==> config.mk <==
export PLATFORM = asap7
export DESIGN_NAME = fetch_stage
export DESIGN_NICKNAME = d
export VERILOG_FILES = /design/src/rtl/fetch_pkg.sv /design/src/rtl/fetch_stage_ifid_reg.sv /design/src/rtl/fetch_stage.sv
export SDC_FILE = /design/constraint.sdc
export NUM_CORES = 1
export LEC_CHECK = 0
export ABC_AREA = 0
export BUFFER_PORTS_ARGS = -buffer_cell BUFx2_ASAP7_75t_R
export CORE_AREA = 1.2 1.2 10.7 11.8
export CORNER = WC
export CTS_BUF_LIST = BUFx8_ASAP7_75t_R
export DETAILED_ROUTE_END_ITERATION = 10
export DIE_AREA = 0 0 11.9 13
export GPL_TIMING_DRIVEN = 0
export PLACE_DENSITY = 0.81
export SKIP_CTS_REPAIR_TIMING = 1
export SYNTH_ARGS = -nofsm -noshare
export SYNTH_HDL_FRONTEND = slang
export SYNTH_HIERARCHICAL = 1
export SYNTH_MINIMUM_KEEP_SIZE = 0
export SYNTH_SLANG_ARGS = --single-unit
==> constraint.sdc <==
# times in ps, capacitances in fF
create_clock -name clk -period 940 [get_ports clk]
set_input_delay 141 -clock clk [delete_from_list [all_inputs] [get_ports clk]]
set_output_delay 141 -clock clk [all_outputs]
set_load 0.5 [all_outputs]
==> src/rtl/fetch_pkg.sv <==
// Shared types and defaults for the instruction-fetch stage: state encoding,
// the 16-bit machine word, and the reset/halt/bubble constants.
package fetch_pkg;

  typedef logic [15:0] word_t;

  localparam word_t      RESET_PC_DEF  = 16'h0000;
  localparam logic [3:0] HALT_OPC_DEF  = 4'hF;
  localparam word_t      NOP_INSTR_DEF = 16'h0000;

  typedef enum logic [1:0] {
    ST_FETCH = 2'd0,
    ST_MISS  = 2'd1,
    ST_HALT  = 2'd2
  } fetch_state_e;

  // Instructions are halfword aligned; bit 0 of any target is dropped.
  function automatic word_t align_pc(input word_t addr);
    return {addr[15:1], 1'b0};
  endfunction

endpackage

==> src/rtl/fetch_stage_ifid_reg.sv <==
// IF/ID pipeline register: load captures a fetched instruction, flush turns the
// slot into a bubble, neither holds it. Flush wins over load.
module ifid_reg
  import fetch_pkg::*;
#(
  parameter word_t NOP_INSTR = NOP_INSTR_DEF
) (
  input  logic  clk,
  input  logic  rst_n,
  input  logic  load,
  input  logic  flush,
  input  word_t d_instr,
  input  word_t d_pc,
  input  word_t d_pc_plus2,
  output logic  q_valid,
  output word_t q_instr,
  output word_t q_pc,
  output word_t q_pc_plus2
);

  always_ff @(posedge clk or negedge rst_n) begin
    if (!rst_n) begin
      q_valid    <= 1'b0;
      q_instr    <= NOP_INSTR;
      q_pc       <= '0;
      q_pc_plus2 <= '0;
    end else if (flush) begin
      // The pc fields are meaningless in a bubble, so they are left alone.
      q_valid <= 1'b0;
      q_instr <= NOP_INSTR;
    end else if (load) begin
      q_valid    <= 1'b1;
      q_instr    <= d_instr;
      q_pc       <= d_pc;
      q_pc_plus2 <= d_pc_plus2;
    end
  end

endmodule

==> src/rtl/fetch_stage.sv <==
// Instruction-fetch stage: owns the PC, requests one halfword per cycle from
// imem, and fills IF/ID, honouring redirect > stall > accept and HLT.
module fetch_stage
  import fetch_pkg::*;
#(
  parameter word_t      RESET_PC  = RESET_PC_DEF,
  parameter logic [3:0] HALT_OPC  = HALT_OPC_DEF,
  parameter word_t      NOP_INSTR = NOP_INSTR_DEF
) (
  input  logic         clk,
  input  logic         rst_n,
  input  logic         stall,
  input  logic         redirect_valid,
  input  word_t        redirect_pc,
  output logic         imem_req,
  output word_t        imem_addr,
  input  logic         imem_ready,
  input  word_t        imem_rdata,
  output logic         ifid_valid,
  output word_t        ifid_instr,
  output word_t        ifid_pc,
  output word_t        ifid_pc_plus2,
  output logic         halted,
  output fetch_state_e dbg_state
);

  // Handshake: a fetch completes on a cycle where imem_req && imem_ready are
  // both high; imem_addr is held stable while imem_req waits for imem_ready,
  // and a completed fetch is consumed only when neither stall nor redirect.

  fetch_state_e state_q, state_d;
  word_t        pc_q, pc_d;
  logic         accept;
  logic         is_hlt;
  logic         ifid_load;
  logic         ifid_flush;

  assign imem_req  = rst_n && (state_q != ST_HALT);
  assign imem_addr = pc_q;
  assign halted    = (state_q == ST_HALT);
  assign dbg_state = state_q;

  assign accept = imem_req && imem_ready && !stall && !redirect_valid;
  assign is_hlt = (imem_rdata[15:12] == HALT_OPC);

  always_ff @(posedge clk or negedge rst_n) begin
    if (!rst_n) begin
      state_q <= ST_FETCH;
      pc_q    <= RESET_PC;
    end else begin
      state_q <= state_d;
      pc_q    <= pc_d;
    end
  end

  always_comb begin
    state_d    = state_q;
    pc_d       = pc_q;
    ifid_load  = 1'b0;
    ifid_flush = 1'b0;
    if (redirect_valid) begin
      // A redirect is older than anything in fetch, including a pending miss or HLT.
      pc_d       = align_pc(redirect_pc);
      state_d    = ST_FETCH;
      ifid_flush = 1'b1;
    end else if (!stall) begin
      unique case (state_q)
        ST_FETCH, ST_MISS: begin
          if (accept) begin
            ifid_load = 1'b1;
            if (is_hlt) begin
              state_d = ST_HALT;
            end else begin
              pc_d    = pc_q + 16'd2;
              state_d = ST_FETCH;
            end
          end else begin
            ifid_flush = 1'b1;
            state_d    = ST_MISS;
          end
        end
        ST_HALT: begin
          ifid_flush = 1'b1;
        end
        default: begin
          state_d = ST_FETCH;
        end
      endcase
    end
  end

  ifid_reg #(
    .NOP_INSTR (NOP_INSTR)
  ) u_ifid (
    .clk        (clk),
    .rst_n      (rst_n),
    .load       (ifid_load),
    .flush      (ifid_flush),
    .d_instr    (imem_rdata),
    .d_pc       (pc_q),
    .d_pc_plus2 (pc_q + 16'd2),
    .q_valid    (ifid_valid),
    .q_instr    (ifid_instr),
    .q_pc       (ifid_pc),
    .q_pc_plus2 (ifid_pc_plus2)
  );

endmodule
==> summary.txt <==
Run status
  – Result of the run: completed

Power and ir drop
  – Tot Pwr: 0.000162 W
  – Clock network power share: 0.353
  – Combinational power share: 0.258
  – Max rail drop VDD: 1.07 mV
  – Net switching power: 0.0000475 W
  – PD cells: 2380 nW/um2
  – Leakage: 783 nW
  – Switching share of power: 0.294
  – P_int: 0.000113 W
  – Sequential power share: 0.389

Routing
  – Drt initial violations: 99
  – Routed length per instance: 1.80 um
  – DR pass1 iterations: 4
  – Residual DRC count: 0
  – Via density: 6.38
  – ANT nets after route: 0
  – Final WL: 1140 um
  – Detailed-route via count: 4059

Synthesis
  – Synth top cells by count: INVx1 (72), DFFASRHQNx1 (66), AO21x1 (45)
  – Synth warn: 33
  – Post-synthesis compound-gate area fraction: 0.175
  – Top-area cell type share of the netlist area: 0.478
  – Seq cells post-synth: 66
  – Seq/Total Area, Yosys: 0.478
  – XOR/XNOR share of the synthesized area: 0.0367
  – Async set or reset register ratio after synthesis: 1.00
  – Largest family of logic cells by synthesized area: compound AO/OA/AOI/OAI gates
  – Syn Inst Count: 373
  – Post-Syn Area: 52.4 um2
  – Adder-Cell Fraction of Synth Area: 0
  – Largest area contributor in the netlist: DFFASRHQNx1
  – Mapped Avg Cell Area: 0.140 um2
  – Most numerous cell in the Yosys netlist: INVx1
  – Synth Flop Type: DFFASRHQNx1
  – Simple-Gate Fraction of Synth Area: 0.153
  – Synth top area cells: DFFASRHQNx1 (48%), AO21x1 (7.5%), AND3x1 (6.0%)
  – Post-synthesis cell type count: 33

STA
  – Final worst setup slack: 412 ps
  – Final Hold Fails: 0
  – Final setup fails: 0
  – Final Slew Violations: 0
  – FMAX: 1890 MHz
  – Fin Clk Skew: 4.43 ps
  – RSZ-0062 raised after global routing: no
  – Final Cycle Share: 0.562
  – Max-slew headroom: 0.692
  – Tightest Pin Transition: 98.6 ps
  – WHS: 68.0 ps
  – Fin crit period: 528 ps
  – Setup TNS: 0 ps

Finish
  – Fill cells: 527
  – Ant. Diodes: 0
  – Final net count: 592
  – Layout cell share with drive strength beyond 1: 0.373
  – Synthesis-to-finish area growth: 29.7%
  – Design area: 67.9 um2

Floorplanning
  – Die ar.: 155 um2
  – I/O pin cnt: 106
  – Core area: 97.0 um2
  – Initial core utilization: 0.540
  – Rows: 38
  – Die width: 11.9 um
  – Die height: 13 um

Critical path
  – Worst path cell trace: OR5x1 > BUFx3 > OR3x2 > OR4x1 > XNOR2x2 > AND3x1 > AO21x1
  – Critical-path maximum fanout: 8
  – Startpoint types: register
  – Crit-path max cell delay: 114 ps
  – Worst path required time: 986 ps
  – Worst Path Arrival: 574 ps
  – Top cell family by delay on the critical path: simple AND/OR/NAND/NOR gates
  – Critical path buffer and inverter count: 1
  – WS Path Type: register to register
  – Critical-path top delay cell: DFFASRHQNx1
  – Crit path capture type: register

Global routing
  – M2 usage: 0.193
  – Vias in the first global route: 3754
  – GRT M4 Usage: 0.0332
  – GRT Util Overall: 0.0924
  – GR peak layer: M2
  – Maximum number of pins on one net before global-route repair: 29
  – First-pass GRT wire length: 1800 um
  – GR Util M3: 0.186
  – GR Overflow Total: 0

CTS
  – Root buffer cell: BUFx8
  – H-tree depth: 3
  – Total CTS buffers: 9
  – CTS tree: built
  – Clk pin slew, worst setup/hold paths: 22 ps
  – CTS max path bufs: 2
  – Clk sinks: 66
  – Clk Latency, worst-skew pair: 76 ps

Place
  – PortBufs: 103
  – Cell Area, Placed: 65.6 um2
  – GP Congestion: 0.596
  – Post-Place Worst Slack: 409 ps
  – Dpl hpwl: 898 um

Flow run
  – Max-cap violations: 0

Hold path
  – Hold WC Path Type: input port to async pin
## worst paths after layout
kind	slack (ps)	to	startpoint	cells after the start
worst min register to register	101	u_ifid/q_pc_plus2[10]	u_ifid/q_pc_plus2[10]	2
min in group clk	98	imem_addr[13]	redirect_pc[13]	2
max in group asynchronous	779	u_ifid/q_pc_plus2[1]	rst_n	2
worst max register to register	412	u_ifid/q_pc_plus2[14]	imem_addr[1]	7
worst min-delay path	68	u_ifid/q_instr[14]	rst_n	1
worst max-delay path	412	u_ifid/q_pc_plus2[14]	imem_addr[1]	7
## worst register-to-register path, stage delays in order, from the launching register on
cell and delay [ps]:
DFFASRHQNx1 114, OR5x1 81, BUFx3 42, OR3x2 73
OR4x1 79, XNOR2x2 50, AND3x1 36, AO21x1 24
## area by class of cell
type                    count  area (um2)  share of cell area
multi-input cells         190        19.1               0.282
flip-flops and latches     66        25.0               0.368
repair buffers            105        8.16               0.120
clock buffers              11        1.92              0.0283
tie cells                  69        3.02              0.0444
clock inverters             5       0.350             0.00515
inverters                  74        3.41              0.0502
well taps                  76        2.22              0.0326
plain buffers              40        4.67              0.0687
## per-stage QoR
step	cells	utilization
2_1_floorplan	439	-
3_5_place_dp	620	0.677
6_report	636	0.700
5_1_grt	636	0.700
4_1_cts	636	0.700
3_3_place_gp	618	0.670
## cells in the final DEF, fill, tap and decap left out, types with 3 or more instances in the layout
| master | n |
|---|---|
| INVx1 | 73 |
| OR2x2 | 3 |
| AND3x1 | 36 |
| OA21x2 | 7 |
| AO21x1 | 45 |
| XNOR2x2 | 11 |
| OR4x1 | 5 |
| OA211x2 | 18 |
| TIELOx1 | 3 |
| INVx3 | 4 |
| OR3x1 | 8 |
| BUFx6f | 14 |
| AO221x1 | 5 |
| TIEHIx1 | 66 |
| NAND2x1 | 19 |
| BUFx2 | 118 |
| DFFASRHQNx1 | 66 |
| BUFx3 | 6 |
| AO32x1 | 5 |
| BUFx12f | 3 |
| BUFx8 | 11 |
| OAI21x1 | 6 |
| AND2x2 | 5 |
| NOR2x1 | 7 |
## power groups by stage
stage                     clock (W)  sequential, W  combinational, W
final                     0.0000570      0.0000629         0.0000417
after CTS                 0.0000571      0.0000630         0.0000421
after detailed placement          0      0.0000640         0.0000419
after global placement            0      0.0000639         0.0000406
after global routing      0.0000595      0.0000634         0.0000443
after floorplan                   0      0.0000635         0.0000250
## sequential cells by signal, summed over array words and instances, names as in the netlist
name and cells:
u_ifid/q_pc_plus2 16, u_ifid/q_valid 1, u_ifid/q_pc 16, dbg_state 2
u_ifid/q_instr 16, imem_addr 15
## logic make-up after synthesis
family                    Yosys count
other                               3
DFF                                66
buffers and inverters             114
AOI/OAI and AO/OA                  89
xor gates and xnor gates           12
and+or+nand+nor                    89
## layer usage
layer / wire (um) / up-vias
M6: 0 / 0
M7: 0 / -
M1: - / 1497
M5: 67 / 0
M2: 375 / 2171
M3: 564 / 316
M4: 135 / 75
Power figures use the tool's default switching activity.
